===== src/rtl/io_clk_edge_monitor_if.sv =====
// Bundle between the divided IO clock source/control side and the sys_clk edge monitor.
// The master drives the divided clock, select code and controls; the slave returns strobes and measurements.
interface io_clk_edge_monitor_if #(
    parameter int PERIOD_W = 16,
    parameter int STALL_W  = 16
);
    logic                clk_en;
    logic                divided_clk;
    logic [1:0]          divided_clk_sel;
    logic [STALL_W-1:0]  stall_limit;
    logic                rise_strobe;
    logic                fall_strobe;
    logic                divided_clk_sync;
    logic [1:0]          sel_sync;
    logic [PERIOD_W-1:0] period_out;
    logic                period_valid;
    logic                period_ovf;
    logic                stalled;

    modport master (
        output clk_en,
        output divided_clk,
        output divided_clk_sel,
        output stall_limit,
        input  rise_strobe,
        input  fall_strobe,
        input  divided_clk_sync,
        input  sel_sync,
        input  period_out,
        input  period_valid,
        input  period_ovf,
        input  stalled
    );

    modport slave (
        input  clk_en,
        input  divided_clk,
        input  divided_clk_sel,
        input  stall_limit,
        output rise_strobe,
        output fall_strobe,
        output divided_clk_sync,
        output sel_sync,
        output period_out,
        output period_valid,
        output period_ovf,
        output stalled
    );
endinterface


===== src/rtl/io_clk_edge_monitor.sv =====
// Synchronises the divided IO clock into sys_clk, produces rise/fall strobes,
// measures the divided period in sys_clk cycles and flags a stalled divided clock.
module io_clk_edge_monitor #(
    parameter int SYNC_STAGES = 2,
    parameter int PERIOD_W    = 16,
    parameter int STALL_W     = 16
) (
    input  logic                 sys_clk,
    input  logic                 async_rst,
    io_clk_edge_monitor_if.slave mon
);

    localparam logic [1:0] ST_WAIT_FIRST  = 2'd0;
    localparam logic [1:0] ST_WAIT_SECOND = 2'd1;
    localparam logic [1:0] ST_LOCKED      = 2'd2;

    localparam logic [PERIOD_W-1:0] PERIOD_MAX = {PERIOD_W{1'b1}};
    localparam logic [PERIOD_W-1:0] PERIOD_ONE = {{(PERIOD_W-1){1'b0}}, 1'b1};
    localparam logic [STALL_W-1:0]  STALL_MAX  = {STALL_W{1'b1}};
    localparam logic [STALL_W-1:0]  STALL_ONE  = {{(STALL_W-1){1'b0}}, 1'b1};

    logic [SYNC_STAGES-1:0]      clk_sync_q, clk_sync_d;
    logic [SYNC_STAGES-1:0][1:0] sel_sync_q, sel_sync_d;
    logic                        clk_hist_q, clk_hist_d;
    logic [1:0]                  sel_hist_q, sel_hist_d;
    logic                        rise_evt_q, rise_evt_d;
    logic                        fall_evt_q, fall_evt_d;
    logic                        rise_strobe_q, rise_strobe_d;
    logic                        fall_strobe_q, fall_strobe_d;
    logic [1:0]                  state_q, state_d;
    logic [PERIOD_W-1:0]         period_cnt_q, period_cnt_d;
    logic                        cnt_ovf_q, cnt_ovf_d;
    logic [PERIOD_W-1:0]         period_out_q, period_out_d;
    logic                        period_ovf_q, period_ovf_d;
    logic                        period_valid_q, period_valid_d;
    logic [STALL_W-1:0]          stall_cnt_q, stall_cnt_d;
    logic                        stalled_q, stalled_d;

    logic                        clk_sync_lvl;
    logic [1:0]                  sel_sync_lvl;
    logic                        edge_evt;
    logic                        sel_change;
    logic                        stall_trip;
    logic                        cnt_at_max;
    logic [PERIOD_W-1:0]         cap_period;
    logic                        cap_ovf;

    // Both synchroniser chains freeze together with the rest of the state when clk_en is low.
    always_comb begin
        clk_sync_d = clk_sync_q;
        sel_sync_d = sel_sync_q;
        if (mon.clk_en) begin
            clk_sync_d[0] = mon.divided_clk;
            sel_sync_d[0] = mon.divided_clk_sel;
            for (int i = 1; i < SYNC_STAGES; i++) begin
                clk_sync_d[i] = clk_sync_q[i-1];
                sel_sync_d[i] = sel_sync_q[i-1];
            end
        end
    end

    assign clk_sync_lvl = clk_sync_q[SYNC_STAGES-1];
    assign sel_sync_lvl = sel_sync_q[SYNC_STAGES-1];

    // Counters and FSM act on the registered events, so measurements update in the strobe cycle.
    assign edge_evt   = rise_evt_q | fall_evt_q;
    assign sel_change = mon.clk_en && (sel_sync_lvl != sel_hist_q);
    assign stall_trip = mon.clk_en && (mon.stall_limit != '0) &&
                        (stall_cnt_q == mon.stall_limit) && !edge_evt;
    assign cnt_at_max = (period_cnt_q == PERIOD_MAX);
    assign cap_period = cnt_at_max ? PERIOD_MAX : period_cnt_q + PERIOD_ONE;
    assign cap_ovf    = cnt_ovf_q | cnt_at_max;

    always_comb begin
        clk_hist_d     = clk_hist_q;
        sel_hist_d     = sel_hist_q;
        rise_evt_d     = rise_evt_q;
        fall_evt_d     = fall_evt_q;
        rise_strobe_d  = rise_strobe_q;
        fall_strobe_d  = fall_strobe_q;
        state_d        = state_q;
        period_cnt_d   = period_cnt_q;
        cnt_ovf_d      = cnt_ovf_q;
        period_out_d   = period_out_q;
        period_ovf_d   = period_ovf_q;
        period_valid_d = period_valid_q;
        stall_cnt_d    = stall_cnt_q;
        stalled_d      = stalled_q;

        if (mon.clk_en) begin
            clk_hist_d    = clk_sync_lvl;
            sel_hist_d    = sel_sync_lvl;
            rise_evt_d    = clk_sync_lvl & ~clk_hist_q;
            fall_evt_d    = ~clk_sync_lvl & clk_hist_q;
            rise_strobe_d = rise_evt_q;
            fall_strobe_d = fall_evt_q;

            if (edge_evt) begin
                stall_cnt_d = '0;
            end else if (stall_cnt_q != STALL_MAX) begin
                stall_cnt_d = stall_cnt_q + STALL_ONE;
            end

            // The period counter holds the cycles elapsed since the last rise, minus one.
            if (rise_evt_q) begin
                period_cnt_d = '0;
                cnt_ovf_d    = 1'b0;
            end else if (cnt_at_max) begin
                cnt_ovf_d    = 1'b1;
            end else begin
                period_cnt_d = period_cnt_q + PERIOD_ONE;
            end

            if (sel_change || stall_trip) begin
                state_d        = ST_WAIT_FIRST;
                period_valid_d = 1'b0;
                period_cnt_d   = '0;
                cnt_ovf_d      = 1'b0;
            end else if (rise_evt_q) begin
                case (state_q)
                    ST_WAIT_FIRST: begin
                        state_d = ST_WAIT_SECOND;
                    end
                    ST_WAIT_SECOND, ST_LOCKED: begin
                        state_d        = ST_LOCKED;
                        period_out_d   = cap_period;
                        period_ovf_d   = cap_ovf;
                        period_valid_d = 1'b1;
                    end
                    default: begin
                        state_d = ST_WAIT_FIRST;
                    end
                endcase
            end

            // Clearing causes take priority over a trip in the same cycle.
            if (mon.stall_limit == '0) begin
                stalled_d = 1'b0;
            end else if (edge_evt || sel_change) begin
                stalled_d = 1'b0;
            end else if (stall_trip) begin
                stalled_d = 1'b1;
            end
        end
    end

    always_ff @(posedge sys_clk or negedge async_rst) begin
        if (!async_rst) begin
            clk_sync_q     <= '0;
            sel_sync_q     <= '0;
            clk_hist_q     <= 1'b0;
            sel_hist_q     <= 2'b00;
            rise_evt_q     <= 1'b0;
            fall_evt_q     <= 1'b0;
            rise_strobe_q  <= 1'b0;
            fall_strobe_q  <= 1'b0;
            state_q        <= ST_WAIT_FIRST;
            period_cnt_q   <= '0;
            cnt_ovf_q      <= 1'b0;
            period_out_q   <= '0;
            period_ovf_q   <= 1'b0;
            period_valid_q <= 1'b0;
            stall_cnt_q    <= '0;
            stalled_q      <= 1'b0;
        end else begin
            clk_sync_q     <= clk_sync_d;
            sel_sync_q     <= sel_sync_d;
            clk_hist_q     <= clk_hist_d;
            sel_hist_q     <= sel_hist_d;
            rise_evt_q     <= rise_evt_d;
            fall_evt_q     <= fall_evt_d;
            rise_strobe_q  <= rise_strobe_d;
            fall_strobe_q  <= fall_strobe_d;
            state_q        <= state_d;
            period_cnt_q   <= period_cnt_d;
            cnt_ovf_q      <= cnt_ovf_d;
            period_out_q   <= period_out_d;
            period_ovf_q   <= period_ovf_d;
            period_valid_q <= period_valid_d;
            stall_cnt_q    <= stall_cnt_d;
            stalled_q      <= stalled_d;
        end
    end

    // Strobes are masked while disabled; a pending strobe reappears for one enabled cycle.
    assign mon.rise_strobe      = rise_strobe_q & mon.clk_en;
    assign mon.fall_strobe      = fall_strobe_q & mon.clk_en;
    assign mon.divided_clk_sync = clk_sync_lvl;
    assign mon.sel_sync         = sel_sync_lvl;
    assign mon.period_out       = period_out_q;
    assign mon.period_valid     = period_valid_q;
    assign mon.period_ovf       = period_ovf_q;
    assign mon.stalled          = stalled_q;

endmodule


===== src/flat_wrapper.sv =====
// flat-port wrapper written by rule: the top's interface ports become plain ports
module io_clk_edge_monitor_flat 
#(
    parameter int SYNC_STAGES = 2,
    parameter int PERIOD_W    = 16,
    parameter int STALL_W     = 16
)
  (sys_clk, async_rst, mon_clk_en, mon_divided_clk, mon_divided_clk_sel, mon_stall_limit, mon_rise_strobe, mon_fall_strobe, mon_divided_clk_sync, mon_sel_sync, mon_period_out, mon_period_valid, mon_period_ovf, mon_stalled);
  io_clk_edge_monitor_if #(.PERIOD_W(PERIOD_W), .STALL_W(STALL_W)) mon_i ();
  input  logic sys_clk;
  input  logic async_rst;
  input wire logic [$bits(mon_i.clk_en)-1:0] mon_clk_en;
  input wire logic [$bits(mon_i.divided_clk)-1:0] mon_divided_clk;
  input wire logic [$bits(mon_i.divided_clk_sel)-1:0] mon_divided_clk_sel;
  input wire logic [$bits(mon_i.stall_limit)-1:0] mon_stall_limit;
  output wire logic [$bits(mon_i.rise_strobe)-1:0] mon_rise_strobe;
  output wire logic [$bits(mon_i.fall_strobe)-1:0] mon_fall_strobe;
  output wire logic [$bits(mon_i.divided_clk_sync)-1:0] mon_divided_clk_sync;
  output wire logic [$bits(mon_i.sel_sync)-1:0] mon_sel_sync;
  output wire logic [$bits(mon_i.period_out)-1:0] mon_period_out;
  output wire logic [$bits(mon_i.period_valid)-1:0] mon_period_valid;
  output wire logic [$bits(mon_i.period_ovf)-1:0] mon_period_ovf;
  output wire logic [$bits(mon_i.stalled)-1:0] mon_stalled;
  assign mon_i.clk_en = mon_clk_en;
  assign mon_i.divided_clk = mon_divided_clk;
  assign mon_i.divided_clk_sel = mon_divided_clk_sel;
  assign mon_i.stall_limit = mon_stall_limit;
  assign mon_rise_strobe = mon_i.rise_strobe;
  assign mon_fall_strobe = mon_i.fall_strobe;
  assign mon_divided_clk_sync = mon_i.divided_clk_sync;
  assign mon_sel_sync = mon_i.sel_sync;
  assign mon_period_out = mon_i.period_out;
  assign mon_period_valid = mon_i.period_valid;
  assign mon_period_ovf = mon_i.period_ovf;
  assign mon_stalled = mon_i.stalled;
  io_clk_edge_monitor #(.SYNC_STAGES(SYNC_STAGES), .PERIOD_W(PERIOD_W), .STALL_W(STALL_W)) u_core (.sys_clk(sys_clk), .async_rst(async_rst), .mon(mon_i));
endmodule

===== config.mk =====
export PLATFORM = ihp-sg13g2
export DESIGN_NAME = io_clk_edge_monitor_flat
export DESIGN_NICKNAME = d
export VERILOG_FILES = /design/src/rtl/io_clk_edge_monitor_if.sv /design/src/rtl/io_clk_edge_monitor.sv /design/src/flat_wrapper.sv
export SDC_FILE = /design/constraint.sdc
export NUM_CORES = 1
export LEC_CHECK = 0
export BUFFER_PORTS_ARGS = -buffer_cell sg13g2_buf_2
export CAP_MARGIN = 20
export CORE_ASPECT_RATIO = 1.75
export CORE_MARGIN = 20
export CORE_UTILIZATION = 45
export DETAILED_ROUTE_END_ITERATION = 10
export PLACE_DENSITY = 0.62
export SLEW_MARGIN = 40
export SYNTH_ARGS = -nofsm -noshare
export SYNTH_HDL_FRONTEND = slang
export SYNTH_SLANG_ARGS = --single-unit

===== constraint.sdc =====
create_clock -name sys_clk -period 1.6 [get_ports sys_clk]
set_clock_uncertainty 0.15 [all_clocks]
set_input_delay 0.4 -clock sys_clk [delete_from_list [all_inputs] [get_ports sys_clk]]
set_output_delay 0.4 -clock sys_clk [all_outputs]
set_load 0.01 [all_outputs]

==> flow_summary_export.csv, run 1 <==
group,metric,value,unit
outcome,status,"finished, violations left",
outcome,violations,"fanout limit",
setup_path,startpoint_type,"input port",
cells_and_area,antenna_cells,0,
synth,yosysWarnings,1,
clock_network,cts_max_level,4,
synth,yosysTopAreaCellShare,48.3,%
floorplan,num_tap_cells,0,
detailed_routing,route.detailed.drc,0,
hold_path,min_path_type,"flip-flop to flip-flop",
synth,syn-num-nets,431,
global_routing,grt_pass1_wl,21500,um
cells_and_area,stdcell_count,554,
synth,synthCells,409,
clock_network,cts_sinks,67,
synth,syn_area,6790,sq um
clock_network,cts_tree,"built",
sta,setup_viol,0,
detailed_routing,ant_nets,0,
hold_path,hp-start,"u_core.mon.period_out[11]",
sta,drv_fanout,1,
floorplan,fp.coreArea,14700,sq um
global_routing,grt_max_degree,17,
synth,synth_area_leaders,"dfrbpq_1 (48%), o21ai_1 (5.5%), a21oi_1 (4.8%), nand2_1 (3.8%), xnor2_1 (3.8%)",
detailed_routing,routed_wl,13500,um
setup_path,cp.required,1.62,ns
synth,synth-seq-cells,67,
detailed_routing,firstDrtPassIters,4,
synth,ys_seq_area_share,48.3,%
global_routing,grt_overflow_total,0,
sta,timing_hold_violations_final,0,
setup_path,arrival,1.51,ns
floorplan,die_x,133,um
synth,synth_cell_type_count,34,
floorplan,io_pins,46,
synth,ys.flop_type,"dfrbpq_1",
cells_and_area,nets,565,
clock_network,clk_latency,0.30,ns
sta,max_freq,0.670,GHz
floorplan,rows,42,
setup_path,endpoint_kind,"flip-flop",
placement,post-place-cells,524,
floorplan,start_util,46.2,%
synth,yosysTopAreaCell,"dfrbpq_1",
global_routing,grt_pass1_vias,3386,
sta,tightest_slew,0.230,ns
floorplan,die_height,202,um
sta,maxSlewViolCount,0,
placement,portBuffers,45,
sta,rsz0062_at_grt,"no",
global_routing,antenna_found_initial,0,
power_and_ir_drop,ir_worst_vdd,5100,uV
power_and_ir_drop,fin_total_pwr,5.35,mW
setup_path,cp-startpoint,"mon_stall_limit[0]",
clock_network,cts-buffers-inserted,17,
detailed_routing,post_drt_via_cell_ratio,6.10,
detailed_routing,drt_iter0_drc,212,
setup_path,r2r-start,"u_core.stall_cnt_q[11]",
clock_network,path_clk_slew,0.03,ns
sta,tns,0,ns
sta,finalCriticalPeriod,1.49,ns
sta,period_share,93.3,%
global_routing,track_usage,7.21,%
floorplan,dieArea,26900,sq um
run,drv_cap,0,
power_and_ir_drop,leakagePower,435,nW
cells_and_area,area_growth,25.3,%
clock_network,cts_buffer_depth,2,
sta,max_slew_margin,90.8,%
placement,place.gp.congestion,0.516,
cells_and_area,layout-drive-gt1-share,16.6,%
power_and_ir_drop,power_density,629,nW/um^2
detailed_routing,num_vias,3380,
clock_network,root_buffer,"buf_8",
clock_network,hold_buffers,0,
setup_path,critPathKind,"input port to flip-flop",
placement,post-dp-hpwl,10800,um
setup_path,cp_max_fo,5,
synth,avgSynthCellArea,16.6,sq um
detailed_routing,wl_per_cell,24.3,um
-- cell usage after synthesis, drive strengths merged (8+ instances only) --
library cell / instances
a21oi: 36
inv: 18
and2: 10
nor4: 10
dfrbpq: 67
a21o: 16
nor2: 22
a22oi: 8
o21ai: 41
nand2: 38
nand2b: 11
buf: 25
nand3: 20
mux2: 13
xnor2: 18
nand4: 11
nor3: 12
-- worst max-delay path, stage by stage --
cell and delay, ns:
buf_2 0.07, nor4_2 0.18, and4_1 0.23, nor4_2 0.06, a221oi_1 0.22, buf_2 0.17
nand3_1 0.09, o21ai_1 0.09
-- metrics by stage --
| step | worst slack [ns] | hold WS, ns | util, % | cell area (sq um) |
|---|---|---|---|---|
| after floorplan | 0.0410 | 0.107 | - | 6790 |
| after global placement | -0.129 | 0.113 | 52.1 | 7670 |
| after detailed placement | -0.209 | 0.125 | 52.1 | 7670 |
| after CTS | 0.0893 | 0.131 | 57.7 | 8490 |
| after global routing | 0.00283 | 0.141 | 57.8 | 8500 |
| final | 0.107 | 0.129 | 57.8 | 8500 |
-- logic make-up after synthesis --
kind of cell / share of synthesized area [%]
and+or+nand+nor: 22.2
AOI/OAI and AO/OA: 15.2
DFF: 48.3
buffers and inverters: 5.40
xor gates and xnor gates: 5.34
muxes: 3.47
-- what timing repair did --
action                                  CTS  global route
resized for setup                         0             4
endpoints found under the setup margin    0            10
setup buffers                             0             0
hold endpoints to repair                  0             0
-- placed cells by master (no fill, tap or decap), drive strengths merged --
master,Yosys,routed
or2,4,4
and4,7,7
nand4,11,11
a21o,16,16
or3,1,1
and3,5,5
nand2,38,38
o21ai,41,41
inv,18,31
nand3,20,20
mux2,13,13
buf,25,157
xor2,7,7
a221oi,3,3
a21oi,36,36
nor2,22,22
a22oi,8,8
nor3,12,12
and2,10,10
dfrbpq,67,67
nor2b,4,4
xnor2,18,18
nand2b,11,11
nand3b,2,2
nor4,10,10
-- routing by layer --
| metal | vias to the layer above | track usage [%] | wire, um | part of all wire, % |
|---|---|---|---|---|
| Metal4 | 0 | 0.155 | 519 | 3.8 |
| Metal3 | 73 | 8.93 | 4930 | 37 |
| Metal2 | 1533 | 21.3 | 8030 | 60 |
| Metal5 | - | 0 | 0 | 0 |
| Metal1 | 1774 | - | - | - |
-- worst paths after layout --
path	to	slack, ns	cells after the start
worst min register to register	u_core.mon.period_out[11]	0.13	2
worst min-delay path	u_core.mon.period_out[11]	0.13	2
worst max register to register	u_core.stall_cnt_q[5]	0.12	7
worst max-delay path	u_core.period_cnt_q[10]	0.11	8
min in group asynchronous	u_core.period_cnt_q[5]	0.21	1
max in group asynchronous	u_core.period_cnt_q[2]	0.67	3
-- where the power goes --
part	switching, mW	total (mW)	internal (mW)
logic	0.344	0.620	0.276
registers	0.0854	2.59	2.50
clock network	0.619	2.14	1.52
total	1.05	5.35	4.30
-- cell type report --
type / count / area, sq um
flip-flops and latches: 67 / 3280
repair buffers: 140 / 1150
clock buffers: 17 / 749
inverters: 18 / 98.0
multi-input cells: 299 / 3160
clock inverters: 13 / 70.8
fillers: 818 / 6200
-- sequential cells by signal (all words and copies together), names as in the netlist, 2 cells and up --
signal,cells
u_core.clk_sync_q,2
u_core.stall_cnt_q,16
u_core.period_cnt_q,16
u_core.state_q,2
u_core.sel_sync_q,2
u_core.mon.period_out,16
u_core.sel_hist_q,2
u_core.mon.sel_sync,2
Note: power is estimated with default switching activity, not from simulation.
==> run 2: changes to the inputs <==
--- a/config.mk
+++ b/config.mk
@@ -11,7 +11,7 @@
 export CORE_MARGIN = 20
 export CORE_UTILIZATION = 45
 export DETAILED_ROUTE_END_ITERATION = 10
-export PLACE_DENSITY = 0.62
+export PLACE_DENSITY = 0.65
 export SLEW_MARGIN = 40
 export SYNTH_ARGS = -nofsm -noshare
 export SYNTH_HDL_FRONTEND = slang
==> constraint.sdc (replaced) <==
create_clock -name sys_clk -period 1.3 [get_ports sys_clk]
set_clock_uncertainty 0.15 [all_clocks]
set_input_delay 0.325 -clock sys_clk [delete_from_list [all_inputs] [get_ports sys_clk]]
set_output_delay 0.325 -clock sys_clk [all_outputs]
set_load 0.01 [all_outputs]
==> flow_summary_export.csv, run 2 (same netlist as run 1, synthesis figures left out) <==
group,metric,value,unit
outcome,status,"finished, violations left",
outcome,violations,"fanout limit, setup timing",
sta,tightest_slew,0.316,ns
sta,max_freq,0.658,GHz
cells_and_area,layout_common_cells,"buf_1 (129), buf_2 (66), dfrbpq_1 (50), o21ai_1 (41), nand2_1 (31)",
global_routing,track_usage,7.98,%
cells_and_area,nets,653,
hold_path,min_to,"u_core.clk_sync_q[0]",
detailed_routing,drt_iter0_drc,207,
floorplan,num_tap_cells,0,
setup_path,startpoint_type,"input port",
clock_network,hold_buffers,0,
setup_path,ff2ff_path_depth,8,
sta,setup_viol,39,
floorplan,dieArea,26900,sq um
clock_network,path_clk_slew,0.03,ns
detailed_routing,firstDrtPassIters,4,
floorplan,rows,42,
clock_network,cts-buffers-inserted,17,
detailed_routing,routed_wl,15300,um
floorplan,start_util,46.2,%
detailed_routing,num_vias,3807,
clock_network,cts_sinks,67,
hold_path,min_path_type,"input port to flip-flop",
floorplan,fp.coreArea,14700,sq um
setup_path,cp.required,1.32,ns
floorplan,die_x,133,um
power_and_ir_drop,clkPwrFrac,38.7,%
hold_path,hp-start,"mon_divided_clk",
power_and_ir_drop,p_int,5.44,mW
setup_path,endpoint_kind,"flip-flop",
hold_path,hold_depth,2,
sta,max_slew_margin,87.4,%
setup_path,worstReg2RegEnd,"u_core.period_cnt_q[14]",
sta,timing_hold_violations_final,0,
sta,drv_fanout,1,
cells_and_area,stdcell_count,642,
placement,place_area,8260,sq um
cells_and_area,layout_commonest_cell,"buf_1",
placement,dpl_worst_slack,-0.501,ns
cells_and_area,layout-drive-gt1-share,30.2,%
clock_network,clk_latency,0.30,ns
cells_and_area,nFillCells,698,
run,drv_cap,0,
detailed_routing,wl_per_cell,23.9,um
setup_path,r2r_slack,-0.17,ns
sta,maxSlewViolCount,0,
sta,period_share,117,%
clock_network,cts_max_level,4,
power_and_ir_drop,leakagePower,384,nW
placement,place.gp.congestion,0.519,
clock_network,cts_tree,"built",
sta,whs,0.0747,ns
sta,finalCriticalPeriod,1.52,ns
power_and_ir_drop,switching_share,20.0,%
global_routing,grt_max_degree,17,
power_and_ir_drop,p_seq_share,47.0,%
power_and_ir_drop,fin_total_pwr,6.79,mW
clock_network,cts_buffer_depth,2,
global_routing,grt_overflow_total,0,
global_routing,antenna_found_initial,0,
detailed_routing,ant_nets,0,
clock_network,root_buffer,"buf_8",
power_and_ir_drop,power_frac_comb,14.3,%
cells_and_area,finalInstanceArea,9870,sq um
cells_and_area,area_growth,45.4,%
global_routing,grt_pass1_wl,23900,um
sta,timing.final.ws_setup,-0.220,ns
setup_path,r2r-start,"u_core.stall_cnt_q[11]",
power_and_ir_drop,ir_worst_vdd,5700,uV
placement,post-place-cells,576,
detailed_routing,post_drt_via_cell_ratio,5.93,
setup_path,cp-startpoint,"mon_stall_limit[11]",
setup_path,critPathKind,"input port to flip-flop",
cells_and_area,antenna_cells,0,
sta,rsz0062_at_grt,"yes",
setup_path,cp_max_fo,5,
global_routing,grt_pass1_vias,3755,
placement,portBuffers,45,
setup_path,arrival,1.54,ns
power_and_ir_drop,switching_power,1.36,mW
placement,post-dp-hpwl,11400,um
power_and_ir_drop,power_density,688,nW/um^2
floorplan,io_pins,46,
floorplan,die_height,202,um
detailed_routing,route.detailed.drc,0,
[run 2: changes by cell type in the layout (fill, tap and decap cells not counted), moves of 7 or more]
cell and delta:
buf_2 +9, a21oi_1 -21, dfrbpq_1 -17, buf_8 +20, dfrbpq_2 +17, a21oi_2 +21, nor2_1 -8, buf_1 +50
buf_4 +7, nor2_2 +8
[run 2: routing by layer]
layer   GRT usage (%)  up-vias  wire, um
Metal5              0        -         7
Metal2           23.6     1722      9090
Metal3           9.87      122      5370
Metal1              -     1960         -
Metal4          0.190        3       857
[run 2: worst max-delay path: stages]
cell,delay [ns]
buf_2,0.06
nor4_2,0.18
and4_1,0.24
nor4_2,0.07
a221oi_1,0.28
buf_2,0.19
buf_1,0.10
a21oi_2,0.06
nor2_2,0.05
[run 2: how the worst max path moves through the flow]
stage,endpoint,slack (ns),depth (start not counted)
finish,u_core.period_cnt_q[14],-0.22,9
global route,u_core.period_cnt_q[14],-0.30,8
CTS,u_core.period_cnt_q[10],-0.16,8
detailed placement,u_core.period_cnt_q[10],-0.50,8
global placement,u_core.period_cnt_q[10],-0.39,8
floorplan,u_core.period_cnt_q[10],-0.15,7
[run 2: final cells by class]
cell class	count	area, sq um	area share (%)
Inverter	18	99.8	1.01
Clock inverter	13	70.8	0.717
Timing Repair Buffer	228	2260	22.9
Multi-Input combinational cell	299	3380	34.3
Sequential cell	67	3310	33.6
Clock buffer	17	749	7.59
[run 2: timing repair]
item	in CTS	in global routing
pin swaps	50	42
resized for setup	37	60
endpoints found under the setup margin	53	56
setup buffers	22	18
[run 2: per-stage QoR]
| stage | utilization (%) | TNS (ns) |
|---|---|---|
| 6_report | 67.1 | -3.91 |
| 2_1_floorplan | - | -1.29 |
| 3_3_place_gp | 56.1 | -8.03 |
| 5_1_grt | 67.1 | -7.72 |
| 4_1_cts | 64.1 | -1.96 |
| 3_5_place_dp | 56.1 | -9.91 |
[run 2: power by group through the flow]
stage / registers, mW / logic [mW] / clock network (mW)
3_5_place_dp: 3.20 / 0.866 / 0
4_1_cts: 3.19 / 0.912 / 2.66
3_3_place_gp: 3.20 / 0.845 / 0
2_1_floorplan: 3.22 / 0.438 / 0
6_report: 3.19 / 0.974 / 2.63
5_1_grt: 3.21 / 1.07 / 2.75
==> run 3: changes to the inputs <==
--- a/config.mk
+++ b/config.mk
@@ -7,7 +7,6 @@
 export LEC_CHECK = 0
 export BUFFER_PORTS_ARGS = -buffer_cell sg13g2_buf_2
 export CAP_MARGIN = 20
-export CORE_ASPECT_RATIO = 1.75
 export CORE_MARGIN = 20
 export CORE_UTILIZATION = 45
 export DETAILED_ROUTE_END_ITERATION = 10
==> constraint.sdc (replaced) <==
create_clock -name sys_clk -period 1.3 [get_ports sys_clk]
set_clock_uncertainty 0.15 [all_clocks]
set_input_delay 0.325 -clock sys_clk [delete_from_list [all_inputs] [get_ports sys_clk]]
set_output_delay 0.325 -clock sys_clk [all_outputs]
set_load 0.005 [all_outputs]
==> flow_summary_export.csv, run 3 (same netlist as run 1, synthesis figures left out) <==
group,metric,value,unit
cells_and_area,area_growth,36.1,%
floorplan,die_x,163,um
cells_and_area,layout-drive-gt1-share,28.2,%
placement,dpl_worst_slack,-0.394,ns
detailed_routing,drt_iter0_drc,229,
floorplan,dieArea,26500,sq um
detailed_routing,wl_per_cell,22.8,um
global_routing,grt_overflow_total,0,
clock_network,path_clk_slew,0.03,ns
power_and_ir_drop,leakagePower,378,nW
clock_network,cts_sinks,67,
cells_and_area,layout_commonest_cell,"buf_1",
outcome,status,"finished, violations left",
run,drv_cap,0,
cells_and_area,layout_common_cells,"buf_1 (129), buf_2 (71), dfrbpq_1 (49), o21ai_1 (41), nand2_1 (32)",
global_routing,grt_max_degree,17,
cells_and_area,nets,644,
power_and_ir_drop,ir_worst_vdd,8050,uV
sta,setup_viol,31,
clock_network,cts_buffer_depth,2,
sta,maxSlewViolCount,0,
setup_path,startpoint_type,"flip-flop",
setup_path,r2r-start,"u_core.period_cnt_q[3]",
cells_and_area,postLayoutCoreUtil,64.4,%
cells_and_area,antenna_cells,0,
hold_path,min_path_type,"input port to async pin",
sta,max_freq,0.710,GHz
power_and_ir_drop,power_density,614,nW/um^2
detailed_routing,routed_wl,14500,um
floorplan,rows,31,
placement,portBuffers,45,
detailed_routing,route.detailed.drc,0,
clock_network,cts_max_level,4,
global_routing,track_usage,7.42,%
sta,tightest_slew,0.261,ns
global_routing,grt_pass1_vias,3675,
sta,whs,0.0940,ns
floorplan,start_util,47.3,%
detailed_routing,post_drt_via_cell_ratio,5.93,
floorplan,num_tap_cells,0,
setup_path,cp.required,1.37,ns
clock_network,cts_tree,"built",
floorplan,fp.coreArea,14300,sq um
detailed_routing,num_vias,3766,
detailed_routing,ant_nets,0,
outcome,violations,"fanout limit, setup timing",
sta,max_slew_margin,89.6,%
detailed_routing,firstDrtPassIters,4,
placement,place.gp.congestion,0.515,
floorplan,io_pins,46,
clock_network,root_buffer,"buf_4",
sta,timing.final.ws_setup,-0.109,ns
sta,finalCriticalPeriod,1.41,ns
setup_path,cp_max_fo,4,
clock_network,cts-buffers-inserted,17,
setup_path,critPathKind,"flip-flop to flip-flop",
sta,drv_fanout,1,
setup_path,arrival,1.48,ns
global_routing,antenna_found_initial,0,
global_routing,grt_pass1_wl,22500,um
setup_path,ff2ff_path_depth,8,
sta,period_share,108,%
setup_path,r2r_slack,-0.11,ns
floorplan,die_height,163,um
sta,rsz0062_at_grt,"yes",
setup_path,endpoint_kind,"flip-flop",
setup_path,worstReg2RegEnd,"u_core.period_cnt_q[11]",
sta,timing_hold_violations_final,0,
placement,post-dp-hpwl,10700,um
clock_network,clk_latency,0.34,ns
==> run 3: cell count changes in the layout (fill, tap and decap cells not counted), moves of 3 or more <==
cell,previous run,this run
nor2_1,12,15
buf_8,21,27
nor4_2,7,10
nor2_2,10,7
buf_16,18,0
a21oi_2,21,17
a21oi_1,15,19
buf_2,66,71
nor4_1,3,0
dlygate4sd3_1,0,3
buf_4,11,8
==> run 3: worst max-delay path by stage <==
| stage | startpoint | to | slack, ns | depth (start not counted) |
|---|---|---|---|---|
| after floorplan | mon_stall_limit[9] | u_core.period_cnt_q[10] | -0.15 | 7 |
| after global placement | mon_stall_limit[14] | u_core.period_cnt_q[10] | -0.37 | 8 |
| after detailed placement | mon_stall_limit[9] | u_core.period_cnt_q[10] | -0.39 | 8 |
| after CTS | u_core.period_cnt_q[3] | u_core.period_cnt_q[14] | -0.06 | 8 |
| after global routing | u_core.stall_cnt_q[13] | u_core.period_cnt_q[1] | -0.20 | 8 |
| final | u_core.period_cnt_q[3] | u_core.period_cnt_q[11] | -0.11 | 8 |
==> run 3: area by class of cell <==
type | instances | area (sq um)
clock buffer | 19 | 406
multi-input combinational | 299 | 3370
sequential | 67 | 3310
clock inverter | 13 | 70.8
timing repair buffer | 219 | 1980
fill | 732 | 5100
inverter | 18 | 99.8
==> run 3: repair_timing <==
action / in CTS / in global routing
hold buffers: 0 / 3
setup endpoints to repair: 47 / 55
pin swaps: 35 / 33
cloned: 0 / 0
setup buffers: 11 / 26
gates resized for setup: 26 / 59
endpoints found under the hold margin: 0 / 3
==> run 3: critical path, cell delays in order (launching register included) <==
cell      delay, ns
dfrbpq_1       0.19
nand4_1        0.15
buf_2          0.14
nor3_2         0.14
buf_2          0.13
and2_1         0.10
nand3b_1       0.14
a21oi_1        0.11
nor2_1         0.05
==> run 3: metrics by stage <==
step | instance area [sq um] | TNS [ns] | std cells | total power, mW
after floorplan | 6820 | -1.29 | 409 | 3.64
after global placement | 8050 | -9.14 | 566 | 3.98
after detailed placement | 8050 | -9.95 | 566 | 4.00
after CTS | 8730 | -0.577 | 608 | 5.64
after global routing | 9240 | -4.81 | 635 | 5.93
final | 9240 | -1.33 | 635 | 5.67
==> run 3: per-layer routing <==
layer	wire length, um	vias up	GRT usage [%]
Metal5	0	-	0
Metal4	658	0	0.0173
Metal3	6400	134	11.8
Metal2	7420	1691	18.7
Metal1	-	1941	-
==> run 3: where the power goes <==
part / internal (mW) / total [mW] / switching [mW]
clock network: 0.974 / 1.61 / 0.634
registers: 3.09 / 3.18 / 0.0882
logic: 0.418 / 0.885 / 0.467
